===== config.mk =====
export PLATFORM = asap7
export DESIGN_NAME = dmem_arbiter
export DESIGN_NICKNAME = d
export VERILOG_FILES = /design/src/rtl/cpu_pkg.sv /design/src/rtl/dmem_burst_ctr.sv /design/src/rtl/dmem_arbiter.sv
export SDC_FILE = /design/constraint.sdc
export NUM_CORES = 1
export LEC_CHECK = 0
export BUFFER_PORTS_ARGS = -buffer_cell BUFx2_ASAP7_75t_R
export CORE_MARGIN = 0.75
export CORE_UTILIZATION = 48
export CORNER = BC
export CTS_BUF_LIST = BUFx8_ASAP7_75t_R
export DETAILED_ROUTE_END_ITERATION = 16
export GPL_ROUTABILITY_DRIVEN = 0
export PLACE_DENSITY = 0.84
export SYNTH_ARGS = -nofsm -noshare
export SYNTH_HDL_FRONTEND = slang
export SYNTH_SLANG_ARGS = --single-unit
export TNS_END_PERCENT = 50

===== constraint.sdc =====
# times in ps, capacitances in fF
create_clock -name clk -period 230 [get_ports clk]
set_input_delay 0 -clock clk [delete_from_list [all_inputs] [get_ports clk]]
set_output_delay 0 -clock clk [all_outputs]
set_load 0.5 [all_outputs]

===== src/rtl/cpu_pkg.sv =====
// Shared types for the data-memory arbiter: FSM states and read-return owner tags.
package cpu_pkg;
  localparam int MEM_RD_LAT = 1;

  typedef enum logic {S_CPU, S_ACC} arb_state_t;
  typedef enum logic [1:0] {NONE, CPU, ACC} owner_t;
endpackage


===== src/rtl/dmem_burst_ctr.sv =====
// Accelerator burst beat counter: latches base/length on load, steps one beat per
// cycle, and produces the wrapped beat address plus a last-beat flag.
module dmem_burst_ctr #(
  parameter int ADDR_W    = 16,
  parameter int MAX_BURST = 8,
  parameter int LEN_W     = $clog2(MAX_BURST + 1)
) (
  input  logic              clk,
  input  logic              rst_n,
  input  logic              load,
  input  logic              step,
  input  logic [ADDR_W-1:0] base,
  input  logic [LEN_W-1:0]  len,
  output logic [ADDR_W-1:0] addr,
  output logic              last
);
  localparam logic [LEN_W-1:0] MAX_LEN = LEN_W'(MAX_BURST);

  logic [ADDR_W-1:0] base_q;
  logic [LEN_W-1:0]  beat_cnt;
  logic [LEN_W-1:0]  last_idx;
  logic [LEN_W-1:0]  load_idx;

  // Zero-length requests still run one beat; oversize requests are clamped.
  always_comb begin
    load_idx = '0;
    if (len > MAX_LEN)    load_idx = MAX_LEN - LEN_W'(1);
    else if (len != '0)   load_idx = len - LEN_W'(1);
  end

  always_ff @(posedge clk or negedge rst_n) begin
    if (!rst_n) begin
      base_q   <= '0;
      beat_cnt <= '0;
      last_idx <= '0;
    end else if (load) begin
      base_q   <= base;
      beat_cnt <= '0;
      last_idx <= load_idx;
    end else if (step) begin
      beat_cnt <= beat_cnt + LEN_W'(1);
    end
  end

  assign addr = base_q + ADDR_W'(beat_cnt);
  assign last = (beat_cnt == last_idx);
endmodule


===== src/rtl/dmem_arbiter.sv =====
// Data-memory port arbiter: CPU MEM stage owns the port by default; the NN accelerator
// gets multi-beat bursts when the CPU is idle or after STARVE_LIMIT denied cycles.
module dmem_arbiter
  import cpu_pkg::*;
#(
  parameter int ADDR_W       = 16,
  parameter int DATA_W       = 16,
  parameter int MAX_BURST    = 8,
  parameter int LEN_W        = $clog2(MAX_BURST + 1),
  parameter int STARVE_LIMIT = 4
) (
  input  logic              clk,
  input  logic              rst_n,
  input  logic              cpu_rd,
  input  logic              cpu_wr,
  input  logic [ADDR_W-1:0] cpu_addr,
  input  logic [DATA_W-1:0] cpu_wdata,
  output logic [DATA_W-1:0] cpu_rdata,
  output logic              cpu_stall,
  input  logic              acc_req,
  input  logic              acc_we,
  input  logic [ADDR_W-1:0] acc_addr,
  input  logic [LEN_W-1:0]  acc_len,
  input  logic [DATA_W-1:0] acc_wdata,
  output logic              acc_gnt,
  output logic              acc_wready,
  output logic              acc_rvalid,
  output logic [DATA_W-1:0] acc_rdata,
  output logic              acc_done,
  output logic              mem_en,
  output logic              mem_we,
  output logic [ADDR_W-1:0] mem_addr,
  output logic [DATA_W-1:0] mem_wdata,
  input  logic [DATA_W-1:0] mem_rdata
);
  localparam int SW = $clog2(STARVE_LIMIT + 1);
  localparam logic [SW-1:0] STARVE_MAX = SW'(STARVE_LIMIT);

  arb_state_t        state, state_nx;
  owner_t            rd_owner, owner_nx;
  logic [SW-1:0]     starve_cnt;
  logic              acc_we_q, done_q;
  logic              grant, cpu_any, burst_last;
  logic              en_c, we_c, stall_c, wready_c;
  logic [ADDR_W-1:0] burst_addr;

  assign cpu_any = cpu_rd | cpu_wr;

  dmem_burst_ctr #(
    .ADDR_W   (ADDR_W),
    .MAX_BURST(MAX_BURST),
    .LEN_W    (LEN_W)
  ) u_burst_ctr (
    .clk  (clk),
    .rst_n(rst_n),
    .load (grant),
    .step (state == S_ACC),
    .base (acc_addr),
    .len  (acc_len),
    .addr (burst_addr),
    .last (burst_last)
  );

  always_comb begin
    state_nx  = state;
    owner_nx  = NONE;
    grant     = 1'b0;
    en_c      = 1'b0;
    we_c      = 1'b0;
    stall_c   = 1'b0;
    wready_c  = 1'b0;
    mem_addr  = cpu_addr;
    mem_wdata = cpu_wdata;
    case (state)
      S_CPU: begin
        en_c  = cpu_any;
        we_c  = cpu_wr;
        grant = acc_req & (~cpu_any | (starve_cnt == STARVE_MAX));
        if (grant) state_nx = S_ACC;
        if (cpu_rd && !cpu_wr) owner_nx = CPU;
      end
      S_ACC: begin
        en_c      = 1'b1;
        we_c      = acc_we_q;
        wready_c  = acc_we_q;
        stall_c   = cpu_any;
        mem_addr  = burst_addr;
        mem_wdata = acc_wdata;
        owner_nx  = acc_we_q ? NONE : ACC;
        if (burst_last) state_nx = S_CPU;
      end
      default: state_nx = S_CPU;
    endcase
  end

  always_ff @(posedge clk or negedge rst_n) begin
    if (!rst_n) begin
      state      <= S_CPU;
      rd_owner   <= NONE;
      starve_cnt <= '0;
      acc_we_q   <= 1'b0;
      done_q     <= 1'b0;
    end else begin
      state    <= state_nx;
      rd_owner <= owner_nx;
      done_q   <= (state == S_ACC) && burst_last;
      if (grant) begin
        starve_cnt <= '0;
        acc_we_q   <= acc_we;
      end else if (state == S_CPU && acc_req && starve_cnt != STARVE_MAX) begin
        starve_cnt <= starve_cnt + SW'(1);
      end
    end
  end

  // Strobes are gated so nothing reaches the memory while reset is held.
  assign mem_en     = rst_n & en_c;
  assign mem_we     = rst_n & we_c;
  assign cpu_stall  = rst_n & stall_c;
  assign acc_gnt    = rst_n & grant;
  assign acc_wready = rst_n & wready_c;
  assign acc_done   = done_q;
  assign acc_rvalid = (rd_owner == ACC);
  assign acc_rdata  = mem_rdata;
  assign cpu_rdata  = mem_rdata;
endmodule

==> impl_metrics.csv, run 1 <==
group,metric,value,unit
synth,yosys.cell_types.count,32,
power_and_ir_drop,power.density,36200,nW/um^2
floorplan,fp.dieH,10.3,microns
worst_setup_path,startpoint_type,"register",
worst_setup_path,cp-end-kind,"output pin",
sta,layout_min_cycle_time,236,ps
floorplan,start_util,49.3,%
worst_setup_path,worstPathArrival,236,ps
global_routing,grt.overflow.total,0,
global_routing,grt_usage,10.6,%
global_routing,m4_usage,2.81,%
cts,cts_buffers,5,
drt,antenna_left,0,
status,status,"complete, but fails checks",
finish,final_nets,563,
sta,slew_viol_final,0,
global_routing,m3_usage,21.6,%
sta,rsz0062_at_grt,"true",
worst_setup_path,reg2reg_slack,41,ps
placed_design,dp_hpwl,680,microns
status,violations,"setup timing",
cts,clkTransAtPathRegs,10,ps
drt,dr.pass1.iters,4,
finish,syn_to_final_growth,37.8,%
cts,cts-htree-levels,2,
power_and_ir_drop,power.leakage,28.1,nW
floorplan,ios,161,
synth,synth_warnings,1,
sta,relSlewSlack,67.9,%
power_and_ir_drop,ir_drop,0.0101,V
sta,worst_pin_slew,103,ps
drt,drtIter0Drc,53,
finish,final_core_util,67.9,%
drt,vias_per_cell,6.22,
finish,drive_gt1_share,54.8,%
sta,setup_tns,-44.3,ps
finish,fillCellCount,412,
worst_setup_path,crit_fanout,5,
synth,synth_seq_cells,31,
synth,avgSynthCellArea,0.121,sq um
cts,clock-sinks,31,
worst_setup_path,crit_required,230,ps
synth,synthArstFlopShare,100,%
run,maxCapViolations,0,
sta,setup_slack,-6.00,ps
global_routing,top_usage_layer,"M2",
drt,vias,3338,
finish,insertedDiodeCount,0,
synth,synth-simple-area-share,23.7,%
floorplan,die-area,106,sq um
global_routing,m2_usage,22.8,%
cts,root_buffer,"BUFx8",
global_routing,grt_pass1_wl,1490,microns
synth,synth_comb_area_leader,"compound AO/OA/AOI/OAI gates",
global_routing,grt_max_degree,34,
synth,synth_top_area_share,31.6,%
synth,yosys-top-cells-area,"DFFASRHQNx1 32%, AO21x1 9.4%, BUFx2 9.2%",
sta,skew,1.62,ps
global_routing,grt_pass1_vias,3277,
sta,hold_violations,0,
floorplan,num_rows,32,
synth,synth_area,37.2,sq um
cts,tritoncts,"done",
floorplan,core,75.6,sq um
synth,ys_seq_area_share,31.6,%
worst_setup_path,crit_type,"reg2out",
drt,totalWireLength,900,microns
sta,setup_viol,10,
synth,synth_compound_area_share,25.0,%
drt,wire_per_inst,1.68,microns
min_path,hp-class,"in2out",
synth,synth_top_area_cell,"DFFASRHQNx1",
drt,route.detailed.drc,0,
cts,worstSkewPairLatency,35,ps
sta,max_freq,4240,MHz
synth,synth_xor_xnor_area_share,4.31,%
floorplan,die_w,10.3,microns
cts,cts_max_path_buffers,2,
placed_design,port_buffers,112,
synth,syn_inst,309,
synth,synth_adder_area_share,0.901,%
sta,fin_crit_sh,103,%
placed_design,place_ws,13.1,ps
synth,synthFlopType,"DFFASRHQNx1",
-- final cells by class --
| cell class | count | area, sq um | area share, % |
|---|---|---|---|
| tie cells | 31 | 1.36 | 2.64 |
| repair buffers | 177 | 13.5 | 26.3 |
| clock inverters | 1 | 0.0437 | 0.0852 |
| inverters | 30 | 1.34 | 2.61 |
| multi-input cells | 196 | 20.3 | 39.5 |
| flip-flops and latches | 31 | 11.8 | 22.9 |
| clock buffers | 7 | 1.22 | 2.39 |
| well taps | 64 | 1.87 | 3.64 |
-- per-stage QoR --
step | hold slack [ps] | cell area [sq um] | std cells | power, mW
after global routing | 0.0180 | 51.3 | 537 | 1.93
after global placement | 0.0152 | 46.0 | 479 | 1.54
final | 0.0156 | 51.3 | 537 | 1.86
after CTS | 0.0152 | 51.2 | 536 | 1.84
after detailed placement | 0.0152 | 46.0 | 479 | 1.56
after floorplan | -16.9 | 38.5 | 339 | 1.31
-- metal layers --
| layer | vias up | wire [microns] |
|---|---|---|
| M7 | - | 0 |
| M6 | 0 | 2 |
| M1 | 1315 | - |
| M2 | 1716 | 311 |
| M4 | 69 | 104 |
| M3 | 220 | 440 |
| M5 | 18 | 41 |
-- cells in the final DEF (no fill, tap or decap) --
cell type / n
NOR2x1: 3
AO21x1: 40
BUFx8: 7
FAx1: 1
OA22x2: 2
OR4x1: 7
XNOR2x2: 7
AO22x1: 2
AND2x2: 32
INVx1: 29
OR3x1: 10
AND4x1: 3
BUFx2: 147
AOI21x1: 3
DFFASRHQNx1: 31
AND3x1: 22
OAI22x1: 1
BUFx6f: 2
AO22x2: 2
INVx2: 2
OR2x2: 4
OAI21x1: 15
AO31x2: 4
AND5x1: 2
OA211x2: 7
TIEHIx1: 31
AO32x1: 1
OR2x4: 1
BUFx4f: 1
XOR2x2: 3
BUFx3: 27
NAND2x1: 9
OR5x1: 4
OA21x2: 10
MAJx2: 1
-- final timing paths --
check	from	endpoint	cells after the start
max	u_burst_ctr.beat_cnt[0]	mem_addr[13]	9
min	mem_rdata[12]	acc_rdata[12]	0
max reg2reg	state	u_burst_ctr.beat_cnt[3]	5
min reg2reg	starve_cnt[2]	starve_cnt[2]	1
max in group asynchronous	rst_n	u_burst_ctr.base_q[5]	3
min in group asynchronous	rst_n	acc_we_q	3
-- kinds of logic (layout without fill, tap and decap cells) --
logic type / Yosys count / count (layout)
adder cells (fa/ha/maj): 2 / 2
other: 1 / 31
AND/OR/NAND/NOR: 97 / 97
AO/OA/AOI/OAI: 86 / 87
XOR/XNOR: 10 / 10
flip-flops: 31 / 31
buffers and inverters: 82 / 215
-- what timing repair did --
action,in CTS,in global routing
pin swaps,12,3
gates resized for setup,11,3
hold endpoints to repair,54,0
cloned,1,0
hold buffers,43,0
setup endpoints to repair,11,13
setup buffers,5,1
-- flip-flops by register name, summed over array words and instances, names as in the netlist --
name / cells
u_burst_ctr.base_q: 16
u_burst_ctr.beat_cnt: 4
starve_cnt: 3
u_burst_ctr.last_idx: 3
rd_owner: 2
acc_done: 1
acc_we_q: 1
state: 1
-- critical path: stages (launching register included) --
cell and delay, ps:
DFFASRHQNx1 42, OR2x2 20, INVx2 6, FAx1 19, OA21x2 23, OA22x2 25, BUFx4f 18, OAI21x1 7
OA211x2 25, BUFx2 14
-- report_power, final --
part	total [mW]	internal (mW)	switching, mW	leakage [nW]
Clock	0.208	0.138	0.0703	1.08
Combinational	1.21	0.699	0.509	23.5
Sequential	0.441	0.335	0.106	3.56
-- synth_stat cells (all sizes together), types with 3 or more instances --
cell type  instances
OR4                7
OA21              10
OR2                5
OAI21             15
AO21              40
AOI21              3
OR5                4
OR3               10
NAND2              9
AND4               3
AND2              32
AO22               4
AO31               4
OA211              7
BUF               52
DFFASRHQN         31
AND3              22
XOR2               3
XNOR2              7
NOR2               3
INV               30
No activity file was read; power rests on OpenSTA's default activity.
==> run 2: changes to the inputs <==
CORE_UTILIZATION = 40   (was 48)
GPL_TIMING_DRIVEN = 0   (was unset)
PLACE_DENSITY = 0.73   (was 0.84)
REMOVE_ABC_BUFFERS = 1   (was unset)
==> impl_metrics.csv, run 2 (same netlist as run 1, synthesis figures left out) <==
group,metric,value,unit
status,status,"complete, but fails checks",
status,violations,"setup timing",
finish,mostFrequentLayoutCells,"147 x BUFx2, 40 x AO21x1, 32 x AND2x2",
finish,drive_gt1_share,54.9,%
worst_setup_path,crit_required,230,ps
min_path,hp-class,"in2out",
finish,largest_register_ffs,16,
sta,rsz0062_at_grt,"true",
worst_setup_path,startpoint_type,"register",
floorplan,fp.dieH,11.1,microns
drt,vias,3394,
sta,slew_viol_final,0,
sta,max_freq,4170,MHz
sta,relSlewSlack,73.2,%
sta,fin_crit_sh,104,%
sta,setup_viol,9,
sta,worst_pin_slew,85.8,ps
cts,cts_max_path_buffers,2,
worst_setup_path,crit_type,"reg2out",
finish,syn_to_final_growth,37.4,%
drt,antenna_left,0,
global_routing,grt_usage,9.51,%
sta,setup_slack,-9.96,ps
global_routing,grt_pass1_wl,1510,microns
sta,skew,1.47,ps
cts,root_buffer,"BUFx8",
drt,totalWireLength,982,microns
drt,wire_per_inst,1.83,microns
cts,worstSkewPairLatency,35,ps
drt,route.m4.wl,138,microns
power_and_ir_drop,switchingPower,0.698,mW
floorplan,die-area,124,sq um
sta,setup_tns,-62.0,ps
drt,routed-wl-m3,439,microns
power_and_ir_drop,p_seq_share,25.0,%
finish,final_cells,538,
cts,cts_buffers,5,
power_and_ir_drop,p_clk_share,10.7,%
global_routing,grt_pass1_vias,3305,
floorplan,core,90.8,sq um
cts,tritoncts,"done",
finish,top_regs,"u_burst_ctr.base_q x16, u_burst_ctr.beat_cnt x4",
drt,drtIter0Drc,62,
sta,layout_min_cycle_time,240,ps
cts,clock-sinks,31,
floorplan,die_w,11.1,microns
power_and_ir_drop,finalPower,1.85,mW
power_and_ir_drop,ir_drop,0.00886,V
drt,wl_m2,339,microns
power_and_ir_drop,power_frac_comb,64.3,%
finish,final_common_cell,"BUFx2",
drt,route.detailed.drc,0,
run,maxCapViolations,0,
power_and_ir_drop,power.leakage,27.8,nW
finish,fillCellCount,537,
placed_design,port_buffers,112,
worst_setup_path,crit_fanout,6,
global_routing,grt_max_degree,42,
cts,cts-htree-levels,2,
floorplan,num_rows,35,
placed_design,dp.cells,469,
power_and_ir_drop,swShare,37.8,%
global_routing,grt.overflow.total,0,
placed_design,dp_hpwl,647,microns
worst_setup_path,cp-end-kind,"output pin",
worst_setup_path,worstPathArrival,240,ps
sta,hold_violations,0,
floorplan,start_util,41.0,%
power_and_ir_drop,p_int,1.15,mW
drt,vias_per_cell,6.31,
worst_setup_path,reg2reg_slack,9,ps
finish,insertedDiodeCount,0,
sta,fin_hold_ws,0.0223,ps
drt,dr.pass1.iters,4,
finish,regMostFlops,"u_burst_ctr.base_q",
floorplan,ios,161,
finish,final_nets,558,
cts,clkTransAtPathRegs,11,ps
placed_design,place_ws,-168,ps
power_and_ir_drop,power.density,36100,nW/um^2
run 2: path summary, 6_finish.rpt:
check | startpoint | to | depth (start not counted)
worst max-delay path | u_burst_ctr.base_q[0] | mem_addr[5] | 8
max in group asynchronous | rst_n | acc_we_q | 5
worst min register to register | starve_cnt[2] | starve_cnt[2] | 1
worst min-delay path | mem_rdata[9] | cpu_rdata[9] | 0
worst max register to register | starve_cnt[0] | u_burst_ctr.base_q[13] | 3
min in group asynchronous | rst_n | u_burst_ctr.base_q[11] | 4
run 2: worst max-delay path, cell delays in order, from the launching register on:
cell         delay (ps)
DFFASRHQNx1          42
OR2x2                21
INVx2                 7
FAx1                 16
OA21x2               21
OA22x2               29
OR4x1                28
OA211x2              25
BUFx3                13
run 2: through the flow:
stage	utilization, %	area, sq um
after floorplan	-	34.5
after global placement	49.2	44.7
after detailed placement	49.2	44.7
after CTS	56.1	51.0
after global routing	56.3	51.2
final	56.3	51.2
run 2: area by class of cell:
class / instances / area [sq um] / area share [%]
well taps: 70 / 2.04 / 3.99
tie cells: 31 / 1.36 / 2.65
clock buffers: 6 / 1.05 / 2.05
repair buffers: 172 / 13.1 / 25.7
inverters: 30 / 1.37 / 2.68
clock inverters: 2 / 0.131 / 0.256
flip-flops and latches: 31 / 11.8 / 23.0
multi-input cells: 196 / 20.3 / 39.7
run 2: power groups by stage:
stage | combinational (mW) | clock (mW) | sequential [mW]
after floorplan | 0.747 | 0 | 0.483
after global placement | 0.983 | 0 | 0.507
after detailed placement | 0.994 | 0 | 0.511
after CTS | 1.17 | 0.198 | 0.460
after global routing | 1.24 | 0.205 | 0.469
final | 1.19 | 0.197 | 0.461
run 2: timing repair:
item,in CTS,in global routing
cloned,1,0
setup buffers,13,2
endpoints found under the setup margin,67,13
pin swaps,14,5
endpoints found under the hold margin,54,0
gates resized for setup,16,2
hold buffers,45,0
run 2: routing by layer:
layer | GRT usage (%) | part of all wire [%] | vias up
M7 | 0 | 0 | -
M5 | 2.21 | 4.6 | 27
M3 | 18.5 | 45 | 220
M2 | 19.7 | 35 | 1738
M4 | 4.87 | 14 | 100
M1 | - | - | 1305
M6 | 2.07 | 1.9 | 4
==> run 3: changes to the inputs <==
--- a/config.mk
+++ b/config.mk
@@ -7,3 +7,3 @@
 export LEC_CHECK = 0
-export BUFFER_PORTS_ARGS = -buffer_cell BUFx2_ASAP7_75t_R
+export BUFFER_PORTS_ARGS = -buffer_cell BUFx3_ASAP7_75t_R
 export CORE_MARGIN = 0.75
==> constraint.sdc (replaced) <==
# times in ps, capacitances in fF
create_clock -name clk -period 230 [get_ports clk]
set_input_delay 34.5 -clock clk [delete_from_list [all_inputs] [get_ports clk]]
set_output_delay 34.5 -clock clk [all_outputs]
set_load 0.5 [all_outputs]
==> impl_metrics.csv, run 3 (same netlist as run 1, synthesis figures left out) <==
group,metric,value,unit
power_and_ir_drop,ir_drop,0.00929,V
worst_setup_path,rr_startpoint,"starve_cnt[0]",
sta,fin_crit_sh,119,%
finish,final_cells,497,
finish,insertedDiodeCount,0,
cts,clock-sinks,31,
cts,cts_hold_buf,0,
cts,cts-htree-levels,2,
cts,cts_max_path_buffers,2,
cts,root_buffer,"BUFx8",
worst_setup_path,cp_common_cell,"BUFx3",
run,maxCapViolations,0,
drt,drtIter0Drc,47,
worst_setup_path,slowest_delay,42,ps
finish,regMostFlops,"u_burst_ctr.base_q",
sta,skew,1.89,ps
sta,relSlewSlack,72.9,%
cts,clkTransAtPathRegs,11,ps
sta,slew_viol_final,0,
drt,vias_per_cell,6.47,
cts,tritoncts,"done",
sta,hold_violations,0,
sta,setup_viol,14,
drt,antenna_left,0,
floorplan,ios,161,
finish,multi_input_area,20.3,sq um
sta,fin_hold_ws,5.47,ps
worst_setup_path,crit_type,"reg2out",
cts,worstSkewPairLatency,36,ps
min_path,hp-class,"in2async",
finish,final_nets,517,
worst_setup_path,timing.rr.end,"u_burst_ctr.beat_cnt[1]",
floorplan,num_rows,35,
drt,totalWireLength,937,microns
drt,wire_per_inst,1.89,microns
floorplan,fp.dieH,11.1,microns
drt,route.detailed.drc,0,
finish,final_common_cell,"BUFx3",
sta,layout_min_cycle_time,274,ps
status,status,"complete, but fails checks",
sta,worst_pin_slew,86.8,ps
global_routing,grt.overflow.total,0,
placed_design,dp.cells,469,
finish,top_regs,"u_burst_ctr.base_q x16, u_burst_ctr.beat_cnt x4",
finish,stdcell_area,49.6,sq um
power_and_ir_drop,finalPower,1.87,mW
placed_design,dp_hpwl,650,microns
sta,max_freq,3650,MHz
finish,regArea,11.8,sq um
global_routing,grt_max_degree,42,
sta,setup_slack,-44.1,ps
worst_setup_path,cp-end-kind,"output pin",
worst_setup_path,path_cells,"OR2x2 > INVx2 > FAx1 > OA21x2 > OA22x2 > BUFx3 > XNOR2x2 > AO21x1 > BUFx3",
finish,drive_gt1_share,50.4,%
global_routing,grt_usage,8.99,%
sta,rsz0062_at_grt,"true",
drt,vias,3216,
placed_design,port_buffers,112,
worst_setup_path,crit_fanout,5,
status,violations,"setup timing",
worst_setup_path,crit_slowest_cell,"DFFASRHQNx1",
finish,fillCellCount,518,
worst_setup_path,crit_required,196,ps
finish,final_core_util,54.6,%
worst_setup_path,worstPathArrival,240,ps
global_routing,grt_pass1_wl,1430,microns
cts,cts_buffers,5,
drt,dr.pass1.iters,3,
floorplan,die-area,124,sq um
floorplan,die_w,11.1,microns
worst_setup_path,startpoint_type,"register",
power_and_ir_drop,power.leakage,28.2,nW
placed_design,post_dp_cell_area,46.3,sq um
finish,largest_register_ffs,16,
worst_setup_path,reg2reg_slack,7,ps
floorplan,start_util,41.0,%
worst_setup_path,r2r_cells,3,
finish,syn_to_final_growth,33.1,%
floorplan,core,90.8,sq um
global_routing,grt_pass1_vias,3066,
power_and_ir_drop,power.density,37600,nW/um^2
finish,mostFrequentLayoutCells,"127 x BUFx3, 40 x AO21x1, 32 x AND2x2",
==> run 3: worst max-delay path: cells and delay by family, from the launching register on <==
family	cells	cell delay, ps
AND/OR/NAND/NOR	1	19
XOR/XNOR	1	24
adder cells (fa/ha/maj)	1	19
AO/OA/AOI/OAI	3	62
buffers and inverters	3	35
flip-flops	1	42
==> run 3: what timing repair did <==
item | in CTS | in global routing
resized for setup | 8 | 2
pin swaps | 10 | 4
cloned | 1 | 0
setup buffers | 16 | 3
setup endpoints to repair | 67 | 15
==> run 3: power breakdown <==
group / switching, mW / internal [mW]
clock: 0.0719 / 0.102
combinational: 0.510 / 0.736
sequential: 0.111 / 0.335
==> run 3: area by class of cell <==
type	instances	area share, %
well taps	70	4.12
clock buffers	5	1.76
inverters	30	2.82
multi-input cells	196	41.0
repair buffers	131	23.5
flip-flops and latches	31	23.7
tie cells	31	2.74
clock inverters	3	0.294
==> run 3: worst max-delay path by stage <==
stage | from | to | slack, ps | cells after the start
3_5_place_dp | state | mem_addr[3] | -201 | 5
3_3_place_gp | state | mem_addr[3] | -197 | 5
2_1_floorplan | state | mem_addr[3] | -125 | 4
4_1_cts | u_burst_ctr.beat_cnt[0] | mem_addr[4] | -46 | 9
6_report | u_burst_ctr.beat_cnt[0] | mem_addr[4] | -44 | 9
5_1_grt | u_burst_ctr.base_q[0] | mem_addr[6] | -51 | 9
==> run 3: per-stage QoR <==
step                setup TNS (ps)  setup WS, ps
finish                        -495         -44.1
global route                  -586         -51.0
CTS                           -507         -46.3
floorplan                    -3832          -125
detailed placement           -7782          -201
global placement             -7578          -197
==> run 3: layer usage <==
| layer | vias up | routed length (microns) | global-route usage [%] |
|---|---|---|---|
| M1 | 1223 | - | - |
| M2 | 1627 | 319 | 19.2 |
| M3 | 231 | 399 | 16.4 |
| M4 | 102 | 144 | 4.77 |
| M5 | 29 | 54 | 2.75 |
| M6 | 4 | 19 | 2.07 |
| M7 | - | 0 | 0 |
